<file path="config.mk">
export PLATFORM = ihp-sg13g2
export DESIGN_NAME = cpu_exec_ctrl_flat
export DESIGN_NICKNAME = d
export VERILOG_FILES = /design/src/rtl/cpu_exec_pkg.sv /design/src/rtl/cpu_exec_ctrl_if.sv /design/src/rtl/cpu_exec_ctrl_debounce.sv /design/src/rtl/cpu_exec_ctrl.sv /design/src/flat_wrapper.sv
export SDC_FILE = /design/constraint.sdc
export NUM_CORES = 1
export LEC_CHECK = 0
export ABC_AREA = 1
export BUFFER_PORTS_ARGS = -buffer_cell sg13g2_buf_2
export CAP_MARGIN = 20
export CELL_PAD_IN_SITES_DETAIL_PLACEMENT = 0
export CELL_PAD_IN_SITES_GLOBAL_PLACEMENT = 1
export CORE_UTILIZATION = 45
export DETAILED_ROUTE_END_ITERATION = 10
export GPL_ROUTABILITY_DRIVEN = 0
export PLACE_DENSITY_LB_ADDON = 0.1
export SLEW_MARGIN = 15
export SYNTH_ARGS = -nofsm -noshare
export SYNTH_HDL_FRONTEND = slang
export SYNTH_HIERARCHICAL = 1
export SYNTH_SLANG_ARGS = --single-unit
export TNS_END_PERCENT = 5
</file>
<file path="constraint.sdc">
create_clock -name clk -period 2.4 [get_ports clk]
set_input_delay 0.24 -clock clk [delete_from_list [all_inputs] [get_ports clk]]
set_output_delay 0.24 -clock clk [all_outputs]
set_load 0.02 [all_outputs]
</file>
<file path="src/rtl/cpu_exec_pkg.sv">
// Shared types and defaults for the MIPS execution controller.
package cpu_exec_pkg;

    typedef enum logic [1:0] {
        ST_IDLE  = 2'b00,
        ST_STEP  = 2'b01,
        ST_RUN   = 2'b10,
        ST_BREAK = 2'b11
    } exec_state_e;

    localparam int unsigned DEB_CYCLES_DEF = 500000;
    localparam int unsigned RUN_DIV_DEF    = 5000000;
    localparam int unsigned PC_W_DEF       = 8;
    localparam int unsigned CNT_W_DEF      = 16;

    // Bits needed to hold 0..n-1 (at least one bit).
    function automatic int unsigned cnt_width(input int unsigned n);
        return (n > 1) ? $clog2(n) : 1;
    endfunction

endpackage

</file>
<file path="src/rtl/cpu_exec_ctrl_if.sv">
// Key/switch/PC inputs and enable/status outputs of the execution controller.
interface cpu_exec_ctrl_if
    import cpu_exec_pkg::*;
#(
    parameter int unsigned PC_W  = PC_W_DEF,
    parameter int unsigned CNT_W = CNT_W_DEF
) ();

    logic             key_step;
    logic             sw_run;
    logic [PC_W-1:0]  pc;
    logic [PC_W-1:0]  brk_addr;
    logic             cpu_en;
    exec_state_e      state;
    logic [CNT_W-1:0] instr_cnt;
    logic             brk_hit;

    modport master (
        output key_step, sw_run, pc, brk_addr,
        input  cpu_en, state, instr_cnt, brk_hit
    );

    modport slave (
        input  key_step, sw_run, pc, brk_addr,
        output cpu_en, state, instr_cnt, brk_hit
    );

endinterface

</file>
<file path="src/rtl/cpu_exec_ctrl_debounce.sv">
// Step-key debouncer: 2-FF synchronizer, stability counter, press pulse.
module key_debounce
    import cpu_exec_pkg::*;
#(
    parameter int unsigned DEB_CYCLES = DEB_CYCLES_DEF
) (
    input  logic clk,
    input  logic rst_n,
    input  logic key,
    output logic step_pulse
);

    localparam int unsigned   CW   = cnt_width(DEB_CYCLES);
    localparam logic [CW-1:0] LAST = CW'(DEB_CYCLES - 1);

    logic          sync1;
    logic          sync2;
    logic          level;
    logic [CW-1:0] cnt;

    // Level follows the synchronized key only after DEB_CYCLES disagreeing samples.
    always_ff @(posedge clk) begin
        if (!rst_n) begin
            sync1      <= 1'b1;
            sync2      <= 1'b1;
            level      <= 1'b1;
            cnt        <= '0;
            step_pulse <= 1'b0;
        end else begin
            sync1      <= key;
            sync2      <= sync1;
            step_pulse <= 1'b0;
            if (sync2 == level) begin
                cnt <= '0;
            end else if (cnt == LAST) begin
                cnt        <= '0;
                level      <= sync2;
                step_pulse <= ~sync2;
            end else begin
                cnt <= cnt + CW'(1);
            end
        end
    end

endmodule

</file>
<file path="src/rtl/cpu_exec_ctrl.sv">
// Execution controller: single-step / free-run / breakpoint CPU clock-enable.
// Optional breakpoint logic enabled by defining CPU_EXEC_CTRL_BRK_EN.
module cpu_exec_ctrl
    import cpu_exec_pkg::*;
#(
    parameter int unsigned DEB_CYCLES = DEB_CYCLES_DEF,
    parameter int unsigned RUN_DIV    = RUN_DIV_DEF,
    parameter int unsigned PC_W       = PC_W_DEF,
    parameter int unsigned CNT_W      = CNT_W_DEF
) (
    input  logic            clk,
    input  logic            rst_n,
    cpu_exec_ctrl_if.slave  bus
);

    localparam int unsigned    DIV_W    = cnt_width(RUN_DIV);
    localparam logic [DIV_W-1:0] DIV_LAST = DIV_W'(RUN_DIV - 1);

    exec_state_e      state_q, state_d;
    logic [DIV_W-1:0] div_q, div_d;
    logic             cpu_en_q, cpu_en_d;
    logic [CNT_W-1:0] cnt_q, cnt_d;
    logic             step_pulse;
    logic             tick_c;
    logic             brk_match_c;
    logic [PC_W-1:0]  pc_c;
    logic [PC_W-1:0]  brk_c;

    key_debounce #(.DEB_CYCLES(DEB_CYCLES)) u_debounce (
        .clk        (clk),
        .rst_n      (rst_n),
        .key        (bus.key_step),
        .step_pulse (step_pulse)
    );

    assign pc_c   = bus.pc;
    assign brk_c  = bus.brk_addr;
    assign tick_c = (div_q == DIV_LAST);

`ifdef CPU_EXEC_CTRL_BRK_EN
    logic brk_hit_q, brk_hit_d;
    assign brk_match_c = (pc_c == brk_c);
    assign bus.brk_hit = brk_hit_q;
`else
    logic unused_brk;
    assign unused_brk  = ^{pc_c, brk_c};
    assign brk_match_c = 1'b0;
    assign bus.brk_hit = 1'b0;
`endif

    // Next-state, divider and enable decode; the enable is raised on entry to STEP
    // or on a non-breaking divider tick so it is registered alongside the state.
    always_comb begin
        state_d  = state_q;
        div_d    = '0;
        cpu_en_d = 1'b0;
        unique case (state_q)
            ST_IDLE: begin
                if (bus.sw_run) begin
                    state_d = ST_RUN;
                end else if (step_pulse) begin
                    state_d  = ST_STEP;
                    cpu_en_d = 1'b1;
                end
            end
            ST_STEP: state_d = ST_IDLE;
            ST_RUN: begin
                if (!bus.sw_run) begin
                    state_d = ST_IDLE;
                end else if (tick_c) begin
                    if (brk_match_c) state_d = ST_BREAK;
                    else             cpu_en_d = 1'b1;
                end else begin
                    div_d = div_q + DIV_W'(1);
                end
            end
            ST_BREAK: begin
`ifdef CPU_EXEC_CTRL_BRK_EN
                if (!bus.sw_run) begin
                    state_d = ST_IDLE;
                end else if (step_pulse) begin
                    state_d  = ST_STEP;
                    cpu_en_d = 1'b1;
                end
`else
                state_d = ST_IDLE;
`endif
            end
            default: state_d = ST_IDLE;
        endcase
        cnt_d = cnt_q + CNT_W'(cpu_en_d);
`ifdef CPU_EXEC_CTRL_BRK_EN
        brk_hit_d = (state_d == ST_BREAK);
`endif
    end

    always_ff @(posedge clk) begin
        if (!rst_n) begin
            state_q  <= ST_IDLE;
            div_q    <= '0;
            cpu_en_q <= 1'b0;
            cnt_q    <= '0;
`ifdef CPU_EXEC_CTRL_BRK_EN
            brk_hit_q <= 1'b0;
`endif
        end else begin
            state_q  <= state_d;
            div_q    <= div_d;
            cpu_en_q <= cpu_en_d;
            cnt_q    <= cnt_d;
`ifdef CPU_EXEC_CTRL_BRK_EN
            brk_hit_q <= brk_hit_d;
`endif
        end
    end

    assign bus.cpu_en    = cpu_en_q;
    assign bus.state     = state_q;
    assign bus.instr_cnt = cnt_q;

endmodule

</file>
<file path="src/flat_wrapper.sv">
// flat-port wrapper written by rule: the top's interface ports become plain ports
module cpu_exec_ctrl_flat import cpu_exec_pkg::*;
#(
    parameter int unsigned DEB_CYCLES = DEB_CYCLES_DEF,
    parameter int unsigned RUN_DIV    = RUN_DIV_DEF,
    parameter int unsigned PC_W       = PC_W_DEF,
    parameter int unsigned CNT_W      = CNT_W_DEF
)
  (clk, rst_n, bus_key_step, bus_sw_run, bus_pc, bus_brk_addr, bus_cpu_en, bus_state, bus_instr_cnt, bus_brk_hit);
  cpu_exec_ctrl_if #(.PC_W(PC_W), .CNT_W(CNT_W)) bus_i ();
  input  logic clk;
  input  logic rst_n;
  input wire logic [$bits(bus_i.key_step)-1:0] bus_key_step;
  input wire logic [$bits(bus_i.sw_run)-1:0] bus_sw_run;
  input wire logic [$bits(bus_i.pc)-1:0] bus_pc;
  input wire logic [$bits(bus_i.brk_addr)-1:0] bus_brk_addr;
  output wire logic [$bits(bus_i.cpu_en)-1:0] bus_cpu_en;
  output wire logic [$bits(bus_i.state)-1:0] bus_state;
  output wire logic [$bits(bus_i.instr_cnt)-1:0] bus_instr_cnt;
  output wire logic [$bits(bus_i.brk_hit)-1:0] bus_brk_hit;
  assign bus_i.key_step = bus_key_step;
  assign bus_i.sw_run = bus_sw_run;
  assign bus_i.pc = bus_pc;
  assign bus_i.brk_addr = bus_brk_addr;
  assign bus_cpu_en = bus_i.cpu_en;
  assign bus_state = bus_i.state;
  assign bus_instr_cnt = bus_i.instr_cnt;
  assign bus_brk_hit = bus_i.brk_hit;
  cpu_exec_ctrl #(.DEB_CYCLES(DEB_CYCLES), .RUN_DIV(RUN_DIV), .PC_W(PC_W), .CNT_W(CNT_W)) u_core (.clk(clk), .rst_n(rst_n), .bus(bus_i));
endmodule
</file>
Yosys cells after proc, flatten, opt, wreduce, memory -nomap -nowiden

Cells that the tools add are included.

Bits in registers: 65
Latch bits: 0
Bits in writable memories: 0
ROM bits: 0
Input port bits: 20
Logic and storage cells: 42
Memories kept: 0

Add/sub/neg operators: 3
Multipliers: 0
Div/mod/pow operators: 0
Magnitude comparators: 0
Equality and inequality tests: 8
Shifts and indexed selects: 0
Mux-type cells: 9
Bitwise logic cells: 6
Reduce and logical (&&, ||, !) cells: 7

Operator list:

| kind                    | count |
|---|---|
| $add A23 B1 Y23 const B | 1 |
| $eq A23 B23 Y1 const B  | 1 |
| $add A19 B1 Y19 const B | 1 |
| $eq A19 B19 Y1 const B  | 1 |
| $add A16 B1 Y16         | 1 |
| $mux W2                 | 3 |
| $not A1 Y1              | 6 |
| $pmux W2 S3             | 1 |
| $reduce_or A3 Y1        | 2 |
| $eq A2 B2 Y1 const B    | 2 |
| $mux W1                 | 4 |
| $reduce_and A2 Y1       | 2 |
| $reduce_or A4 Y1        | 1 |
| $ne A3 B3 Y1 const B    | 1 |
| $eq A2 B1 Y1 const B    | 1 |
| $logic_not A2 Y1        | 1 |
| $ne A2 B2 Y1 const B    | 1 |
| $pmux W1 S2             | 1 |
| $reduce_or A2 Y1        | 1 |
| $eq A1 B1 Y1            | 1 |

Logic depth before layout (Yosys ltp)

Gate-level depths: netlist of run 1.

Depth after elaboration: 5
Depth in mapped cells: 20
Depth with buffers taken out: 20

By module

Netlist of run 1, hierarchy kept.

By module, submodules not included:

| module        | times used | cells an instance | area each (µm²) |
|---|---|---|---|
| cpu_exec_ctrl | 1          | 222               | 3521.8 |
| key_debounce  | 1          | 113               | 1892.4 |

Least setup slack after synthesis of run 1

No wires, ideal clock.

Kind: register to register
Start: register u_core.div_q[0]
End: register u_core.cnt_q[15], in the netlist u_core/bus.instr_cnt[15]
Library setup time: 0.119 ns
Data arrival time: 1.775 ns
Data required time: 2.281 ns
Path slack: 0.506 ns
Stages on the path, launching flop included: 16
Cells stage by stage: dfrbpq_1 > nand2_2 > nor2b_2 > nand3_1 > nor2b_2 > nand3_1 > nand2_2 > nand4_1 > nor3_2 > nand4_1 > nor3_2 > nand3_1 > nor3_2 > nand2_2 > nand2b_2 > nor2b_2

Word-level cells in the longest chain between the ends: 5

RTL lines:

| element                  | line                 | source |
|---|---|---|
| start: declaration       | cpu_exec_ctrl.sv:20  | `logic [DIV_W-1:0] div_q, div_d;` |
| start signal: assignment | cpu_exec_ctrl.sv:108 | `div_q <= div_d;` |
| $eq A23 B23 Y1           | cpu_exec_ctrl.sv:38  | `assign tick_c = (div_q == DIV_LAST);` |
| $mux W1                  | cpu_exec_ctrl.sv:70  | `end else if (tick_c) begin` |
| $mux W1                  | cpu_exec_ctrl.sv:68  | `if (!bus.sw_run) begin` |
| $pmux W1 S2              | cpu_exec_ctrl.sv:57  | `unique case (state_q)` |
| $add A16 B1 Y16          | cpu_exec_ctrl.sv:91  | `cnt_d = cnt_q + CNT_W'(cpu_en_d);` |
| end signal: assignment   | cpu_exec_ctrl.sv:110 | `cnt_q <= cnt_d;` |
| end: declaration         | cpu_exec_ctrl.sv:22  | `logic [CNT_W-1:0] cnt_q, cnt_d;` |

No other way between the ends.
A chain may end at the register's enable or synchronous reset.

Worst setup path in the final report of run 1

Start: register u_core.div_q[0]
End: register u_core.cnt_q[14], in the netlist u_core/bus.instr_cnt[14]

The elaborated chain is that of the path after synthesis.

==> results of run 1 <==
## placed cells by master, fill, tap and decap left out
cell,count
nor4_1,2
nor3_2,6
buf_4,1
nor4_2,1
nand2_1,25
or4_1,1
xnor2_1,1
nor3_1,57
nand4_1,6
nand3_1,9
nor2b_1,5
nand2b_1,3
nand2_2,8
buf_1,20
dfrbpq_1,65
inv_1,65
buf_8,16
buf_2,23
and2_1,1
nand2b_2,2
nor2b_2,10
tiehi,65
tielo,1
a21oi_1,1
o21ai_1,3
nor2_1,66
nor2_2,4
## cell families after synthesis
kind of cell | share of synthesized area [%]
buffers and inverters | 5.83
other | 0.402
xor gates and xnor gates | 0.268
DFF | 58.8
AOI/OAI and AO/OA | 0.670
and+or+nand+nor | 34.0
## state kept, by name, summed over array words and instances (netlist names)
register / cells
u_core/bus.cpu_en: 1
u_core/bus.instr_cnt: 16
u_core/bus.state: 2
u_core/div_q: 23
u_core/u_debounce/cnt: 19
u_core/u_debounce/level: 1
u_core/u_debounce/step_pulse: 1
u_core/u_debounce/sync1: 1
u_core/u_debounce/sync2: 1
## routing by layer
| metal | GRT usage [%] | share of wire [%] | wire length, µm | vias up |
|---|---|---|---|---|
| Metal1 | - | - | - | 1300 |
| Metal2 | 13.8 | 59 | 4240 | 883 |
| Metal3 | 7.56 | 40 | 2880 | 12 |
| Metal4 | 0 | 1.4 | 98 | 0 |
| Metal5 | 0 | 0 | 0 | - |
## worst max-delay path, stage by stage (launching register included)
cell and delay [ns]:
dfrbpq_1 0.20, nand2_2 0.06, nor2b_2 0.08, nand3_1 0.13
nor2b_2 0.12, nand3_1 0.14, nand2_2 0.07, nand4_1 0.18
nor3_2 0.17, nand4_1 0.15, buf_2 0.11, nor3_2 0.13
nand3_1 0.16, nor3_2 0.16, buf_1 0.12, o21ai_1 0.06
nor2b_1 0.05
## power by group
part / switching [µW] / internal [µW]
combinational: 21.6 / 5.29
sequential: 1.26 / 1460
clock: 315 / 520
total: 338 / 1990
## per-stage QoR
step | cell area [µm²] | power, µW | setup WS, ns
6_report | 6660 | 2330 | 0.178
2_1_floorplan | 5870 | 1500 | 0.506
4_1_cts | 6560 | 2350 | 0.171
3_3_place_gp | 6090 | 1500 | 0.201
5_1_grt | 6660 | 2410 | -0.0735
3_5_place_dp | 6090 | 1500 | 0.196
## worst max-delay path by stage
stage,end,from,depth (start not counted),slack (ns)
2_1_floorplan,u_core/bus.instr_cnt[15]$_SDFF_PN0_,u_core/div_q[0]$_SDFF_PP0_,15,0.51
3_3_place_gp,u_core/bus.instr_cnt[15]$_SDFF_PN0_,u_core/div_q[0]$_SDFF_PP0_,15,0.20
3_5_place_dp,u_core/bus.instr_cnt[15]$_SDFF_PN0_,u_core/div_q[0]$_SDFF_PP0_,15,0.20
4_1_cts,u_core/bus.instr_cnt[15]$_SDFF_PN0_,u_core/div_q[0]$_SDFF_PP0_,15,0.17
5_1_grt,u_core/bus.instr_cnt[14]$_SDFF_PN0_,u_core/div_q[15]$_SDFF_PP0_,16,-0.07
6_report,u_core/bus.instr_cnt[14]$_SDFF_PN0_,u_core/div_q[0]$_SDFF_PP0_,16,0.18
## repair_timing
action                     CTS  global route
setup endpoints to repair    0             4
resized for setup            0             2
setup buffers                0            13
## layout make-up
| type | count | share of cell area, % |
|---|---|---|
| multi-input combinational | 211 | 28.5 |
| clock inverter | 15 | 1.23 |
| tie | 66 | 7.19 |
| inverter | 50 | 4.08 |
| clock buffer | 17 | 5.88 |
| timing repair buffer | 43 | 5.31 |
| sequential | 65 | 47.8 |
==> impl_metrics.json, run 1 <==
{
  "die_w_um": 145,
  "dp_hpwl_um": 5240,
  "drtIter0Drc": 98,
  "synth_warnings": 5,
  "syn_inst": 335,
  "hold_end": "u_core/u_debounce/sync1$_SDFF_PN1_",
  "syn_area_um2": 5410,
  "relSlewSlack_pct": 87.2,
  "yosysMostFrequentCell": "nor2_1",
  "multi_input_area_um2": 1900,
  "violations": "max-fanout violations",
  "cts_htree_levels": 4,
  "vdd_ir_drop_max_mv": 2.37,
  "synthFlopType": "dfrbpq_1",
  "clock_sinks": 65,
  "power_density_nw_per_um2": 349,
  "drc": 0,
  "cts_tree": "built",
  "r2r_start": "u_core/div_q[0]$_SDFF_PP0_",
  "port_buffers": 22,
  "leakagePower_uw": 0.324,
  "synth.distinct_cells": 24,
  "overflow": 0,
  "diodes": 0,
  "insertion_delay_ns": 0.33,
  "fin_cells": 467,
  "path_clk_slew_ns": 0.03,
  "tapCellCount": 0,
  "regArea_um2": 3180,
  "nNetsFinal": 474,
  "rows": 28,
  "wl_per_cell_um": 15.5,
  "area_growth_syn_to_layout_pct": 23.1,
  "vias": 2195,
  "critPathKind": "register to register",
  "hold_buffers": 0,
  "fin_util_pct": 57.8,
  "grt_pass1_vias": 2225,
  "min_period_ns": 2.22,
  "hold_viol_final": 0,
  "netlist_top_cells_count": "nor2_1, dfrbpq_1, nor3_1",
  "hold_ws_ns": 0.0700,
  "cp.required_ns": 2.61,
  "status": "finished with violations",
  "track_usage_pct": 5.15,
  "synth_area_leaders": "dfrbpq_1, nor3_1, nor2_1",
  "fin_setup_tns_ns": 0,
  "r2r_end": "u_core/bus.instr_cnt[14]$_SDFF_PN0_",
  "r2r_cells": 16,
  "fanout_violations": 1,
  "yosysSeqAreaShare_pct": 58.8,
  "initial_utilization_pct": 46.9,
  "placedCellCount": 422,
  "antenna_found_initial": 0,
  "cap_violations": 0,
  "hold_class": "primary input to register",
  "routed_wl_um": 7220,
  "fmax_ghz": 0.450,
  "io_pins": 40,
  "ant_nets": 0,
  "end_kind": "register",
  "fillers": 659,
  "avgSynthCellArea_um2": 16.2,
  "via_per_inst": 4.70,
  "synth_top_area_share_pct": 58.8,
  "cts-root-buf": "buf_4",
  "tightestPinTransition_ns": 0.321,
  "cts_buffer_depth": 2,
  "rrSetupSlack_ns": 0.18,
  "synth_top_cell_by_area": "dfrbpq_1",
  "min_from": "bus_key_step",
  "final.period_utilization_pct": 92.6,
  "skew_ns": 0.00245,
  "chipHeight_um": 145,
  "core_area_um2": 11500,
  "dieArea_um2": 20900,
  "numCtsBuffers": 17,
  "setup_viol": 0,
  "start_kind": "register",
  "crit_arrival_ns": 2.43,
  "slew_violations": 0,
  "grt_pass1_wl_um": 12300,
  "drive_above_1_share_pct": 15.2,
  "worstHoldPathCells": 2,
  "first_pass_iters": 4,
  "grt_start_max_net_pins": 17,
  "ys_ff_latch": 65,
  "path_max_fanout": 5
}
Note: power is estimated with default switching activity, not from simulation.
==> run 2: changes to the inputs <==
REMOVE_ABC_BUFFERS = 1   (was default)
==> impl_metrics.json, run 2 (synthesis gave the netlist of run 1 again) <==
{
  "power_density_nw_per_um2": 348,
  "fillers": 644,
  "leakagePower_uw": 0.325,
  "drtIter0Drc": 119,
  "dp_hpwl_um": 5250,
  "crit_arrival_ns": 2.41,
  "clock_sinks": 65,
  "status": "finished with violations",
  "rows": 28,
  "tapCellCount": 0,
  "io_pins": 40,
  "placedCellCount": 420,
  "path_clk_slew_ns": 0.03,
  "end_kind": "register",
  "overflow": 0,
  "largest-register": "u_core/div_q",
  "vias": 2292,
  "fin_util_pct": 58.1,
  "start_kind": "register",
  "final.period_utilization_pct": 92.4,
  "fanout_violations": 1,
  "first_pass_iters": 4,
  "cts_tree": "built",
  "via_per_inst": 4.85,
  "chipHeight_um": 145,
  "drive_above_1_share_pct": 15.0,
  "ant_nets": 0,
  "grt_start_max_net_pins": 17,
  "initial_utilization_pct": 46.9,
  "fmax_ghz": 0.451,
  "port_buffers": 22,
  "vdd_ir_drop_max_mv": 4.43,
  "placed_area_um2": 6070,
  "hold_viol_final": 0,
  "critPathKind": "register to register",
  "skew_ns": 0.00324,
  "cap_violations": 0,
  "track_usage_pct": 5.11,
  "grt_pass1_vias": 2249,
  "area_growth_syn_to_layout_pct": 23.8,
  "die_w_um": 145,
  "relSlewSlack_pct": 86.4,
  "r2r_end": "u_core/bus.instr_cnt[4]$_SDFF_PN0_",
  "cp.required_ns": 2.60,
  "final_common_cell": "nor2_1",
  "r2r_cells": 24,
  "path_max_fanout": 5,
  "layout_common_cells": "nor2_1, inv_1, dfrbpq_1, tiehi, nor3_1",
  "largest_register_ff_count": 23,
  "numCtsBuffers": 17,
  "cts_buffer_depth": 2,
  "crit_end": "u_core/bus.instr_cnt[4]$_SDFF_PN0_",
  "diodes": 0,
  "dieArea_um2": 20900,
  "worstHoldPathCells": 2,
  "fin_area_um2": 6700,
  "insertion_delay_ns": 0.33,
  "r2r_start": "u_core/div_q[0]$_SDFF_PP0_",
  "setup_viol": 0,
  "regArea_um2": 3180,
  "slew_violations": 0,
  "wl_per_cell_um": 15.5,
  "antenna_found_initial": 0,
  "core_area_um2": 11500,
  "hold_ws_ns": 0.0770,
  "cts-root-buf": "buf_4",
  "tightestPinTransition_ns": 0.340,
  "violations": "max-fanout violations",
  "min_period_ns": 2.22,
  "cts_htree_levels": 4,
  "drc": 0,
  "crit_path_start": "u_core/div_q[0]$_SDFF_PP0_",
  "nNetsFinal": 480,
  "grt_pass1_wl_um": 12300,
  "hold_buffers": 0,
  "rrSetupSlack_ns": 0.18,
  "hold_class": "primary input to register",
  "multi_input_area_um2": 1900,
  "routed_wl_um": 7350,
  "fin_cells": 473
}
## run 2: changes by cell type in the layout (fill, tap and decap cells not counted), sizes merged
| cell | before | now |
|---|---|---|
| buf | 60 | 66 |
## run 2: how the worst min path moves through the flow
stage / slack [ns] / endpoint / startpoint
after floorplan: 0.25 / u_core/u_debounce/sync2$_SDFF_PN1_ / u_core/u_debounce/sync1$_SDFF_PN1_
after global placement: 0.26 / u_core/u_debounce/sync2$_SDFF_PN1_ / u_core/u_debounce/sync1$_SDFF_PN1_
after detailed placement: 0.26 / u_core/u_debounce/sync2$_SDFF_PN1_ / u_core/u_debounce/sync1$_SDFF_PN1_
after CTS: 0.07 / u_core/u_debounce/sync1$_SDFF_PN1_ / bus_key_step
after global routing: 0.07 / u_core/u_debounce/sync1$_SDFF_PN1_ / bus_key_step
final: 0.08 / u_core/u_debounce/sync1$_SDFF_PN1_ / bus_key_step
## run 2: per-stage QoR
step           total power [µW]  setup TNS (ns)  setup WS [ns]
6_report                   2330               0          0.181
5_1_grt                    2410         -0.0544        -0.0544
4_1_cts                    2350               0          0.139
3_5_place_dp               1500               0          0.156
3_3_place_gp               1500               0          0.190
2_1_floorplan              1500               0          0.506
## run 2: report_power, final
group | internal, µW | switching [µW] | total [µW]
Clock | 520 | 321 | 841
Sequential | 1460 | 1.21 | 1460
Combinational | 5.19 | 22.0 | 27.2
## run 2: worst max-delay path: stages (launching register included)
cell and delay, ns:
dfrbpq_1 0.20, nand2_2 0.06, nor2b_2 0.09, nand3_1 0.12, nor2b_2 0.12, nand3_1 0.13, nand2_2 0.06, nand4_1 0.10
buf_2 0.11, buf_1 0.07, buf_1 0.06, buf_1 0.06, buf_1 0.07, buf_1 0.07, buf_1 0.07, buf_1 0.06
buf_1 0.06, buf_1 0.07, buf_1 0.08, buf_1 0.07, buf_1 0.06, buf_1 0.07, nor2_1 0.08, nor2_1 0.05
nor3_1 0.08
## run 2: metal layers
layer	vias to the layer above	wire [µm]	global-route usage, %
Metal1	1316	-	-
Metal2	958	4390	13.7
Metal3	18	2870	7.48
Metal4	0	82	0
Metal5	-	0	0
## run 2: cell type report
class / instances / area share (%)
clock buffer: 17 / 5.85
clock inverter: 15 / 1.22
inverter: 50 / 4.06
multi-input combinational: 211 / 28.3
sequential: 65 / 47.5
tie: 66 / 7.14
timing repair buffer: 49 / 5.95
## run 2: what timing repair did
| action | in CTS | in global routing |
|---|---|---|
| endpoints found under the setup margin | 0 | 3 |
| gates resized for setup | 0 | 1 |
| setup buffers | 0 | 21 |
==> run 3: changes to the inputs <==
CORE_UTILIZATION = 38   (was 45)
PLACE_DENSITY_LB_ADDON = 0.08   (was 0.1)
==> impl_metrics.json, run 3 (synthesis gave the netlist of run 1 again) <==
{
  "grt_start_max_net_pins": 17,
  "drive_above_1_share_pct": 15.8,
  "via_per_inst": 4.76,
  "power_density_nw_per_um2": 351,
  "largest-register": "u_core/div_q",
  "largest_register_ff_count": 23,
  "cts_buffer_depth": 2,
  "hold_buffers": 0,
  "drtIter0Drc": 73,
  "rrSetupSlack_ns": 0.26,
  "overflow": 0,
  "wl_per_cell_um": 16.0,
  "hold_viol_final": 0,
  "path_max_fanout": 5,
  "cts_tree": "built",
  "io_pins": 40,
  "r2r_start": "u_core/div_q[0]$_SDFF_PP0_",
  "cap_violations": 0,
  "cp.required_ns": 2.61,
  "tightestPinTransition_ns": 0.310,
  "slowest_delay_ns": 0.20,
  "fanout_violations": 1,
  "area_growth_syn_to_layout_pct": 22.5,
  "fin_ws_ns": 0.264,
  "leakagePower_uw": 0.472,
  "slew_violations": 0,
  "grt_pass1_wl_um": 12500,
  "dieArea_um2": 23800,
  "relSlewSlack_pct": 87.6,
  "place_ws_ns": 0.175,
  "antenna_found_initial": 0,
  "track_usage_pct": 4.63,
  "fillers": 880,
  "min_period_ns": 2.14,
  "slowest_stage": "dfrbpq_1",
  "drc": 0,
  "path_clk_slew_ns": 0.03,
  "final_common_cell": "nor2_1",
  "cts_htree_levels": 4,
  "final.period_utilization_pct": 89.0,
  "status": "finished with violations",
  "end_kind": "register",
  "fin_setup_tns_ns": 0,
  "layout_common_cells": "nor2_1, inv_1, dfrbpq_1, tiehi, nor3_1",
  "tapCellCount": 0,
  "cts-root-buf": "buf_4",
  "crit_end": "u_core/bus.instr_cnt[15]$_SDFF_PN0_",
  "setup_viol": 0,
  "grt_pass1_vias": 2218,
  "start_kind": "register",
  "critPathKind": "register to register",
  "hold_class": "primary input to register",
  "core_area_um2": 13900,
  "r2r_end": "u_core/bus.instr_cnt[15]$_SDFF_PN0_",
  "clock_sinks": 65,
  "path_cells": "nand2_2 > nor2b_2 > nand3_1 > nor2b_2 > nand3_1 > nand2_2 > nand4_1 > buf_2 > nor3_2 > nand4_1 > buf_2 > nor3_2 > nand3_1 > nor3_2 > nand2_2 > nand2b_2 > nor2b_2",
  "multi_input_area_um2": 1900,
  "fin_util_pct": 47.5,
  "numCtsBuffers": 17,
  "chipHeight_um": 154,
  "nNetsFinal": 469,
  "r2r_cells": 17,
  "ant_nets": 0,
  "crit_arrival_ns": 2.35,
  "fmax_ghz": 0.468,
  "port_buffers": 22,
  "initial_utilization_pct": 38.8,
  "diodes": 0,
  "rows": 31,
  "routed_wl_um": 7370,
  "rsz0062_at_grt": "no",
  "skew_ns": 0.00538,
  "dp_hpwl_um": 5490,
  "crit_path_start": "u_core/div_q[0]$_SDFF_PP0_",
  "vdd_ir_drop_max_mv": 3.95,
  "die_w_um": 154,
  "regArea_um2": 3180,
  "vias": 2201,
  "insertion_delay_ns": 0.33,
  "first_pass_iters": 6,
  "violations": "max-fanout violations"
}
==> run 3: cell count changes in the layout (fill, tap and decap cells not counted) <==
cell	delta
nor2b_2	-1
nor2b_1	+1
nand2_2	+3
nand2_1	-3
buf_1	-11
==> run 3: cell type report <==
type | count | share of cell area (%)
Clock inverter | 15 | 1.23
Clock buffer | 17 | 5.91
Tie cell | 66 | 7.22
Inverter | 50 | 4.10
Sequential cell | 65 | 48.0
Timing Repair Buffer | 38 | 4.82
Multi-Input combinational cell | 211 | 28.7
==> run 3: power breakdown <==
| group | total (µW) | switching (µW) | internal [µW] |
|---|---|---|---|
| logic | 27.0 | 21.8 | 5.18 |
| clock network | 838 | 318 | 520 |
| registers | 1460 | 1.21 | 1460 |
==> run 3: critical path, delay by kind of cell, from the launching register on <==
kind | cells | cell delay (ns)
buffers and inverters | 2 | 0.22
flip-flops | 1 | 0.20
AND/OR/NAND/NOR | 15 | 1.60
==> run 3: worst min path at each step <==
stage,from,endpoint,slack (ns),depth (start not counted)
CTS,bus_key_step,u_core/u_debounce/sync1$_SDFF_PN1_,0.06,2
finish,bus_key_step,u_core/u_debounce/sync1$_SDFF_PN1_,0.07,2
global route,bus_key_step,u_core/u_debounce/sync1$_SDFF_PN1_,0.04,2
global placement,u_core/u_debounce/sync1$_SDFF_PN1_,u_core/u_debounce/sync2$_SDFF_PN1_,0.26,1
detailed placement,u_core/u_debounce/sync1$_SDFF_PN1_,u_core/u_debounce/sync2$_SDFF_PN1_,0.26,1
floorplan,u_core/u_debounce/sync1$_SDFF_PN1_,u_core/u_debounce/sync2$_SDFF_PN1_,0.25,1
==> run 3: per-stage QoR <==
step                power, µW  instance area (µm²)  instances  hold slack [ns]
floorplan                1500                 5830        392            0.252
global placement         1510                 6080        421            0.256
detailed placement       1510                 6080        421            0.257
CTS                      2360                 6550        453           0.0570
global route             2420                 6630        462           0.0385
finish                   2330                 6630        462           0.0702
==> run 3: repair_timing <==
action | in CTS | in global routing
hold endpoints to repair | 0 | 0
setup buffers | 0 | 9
endpoints found under the setup margin | 0 | 5
resized for setup | 0 | 3
==> run 3: per-layer routing <==
layer / GRT usage, % / part of all wire, % / wire length, µm
Metal4: 0 / 0.60 / 44
Metal3: 7.08 / 41 / 3020
Metal2: 12.0 / 58 / 4300
Metal5: 0 / 0 / 0
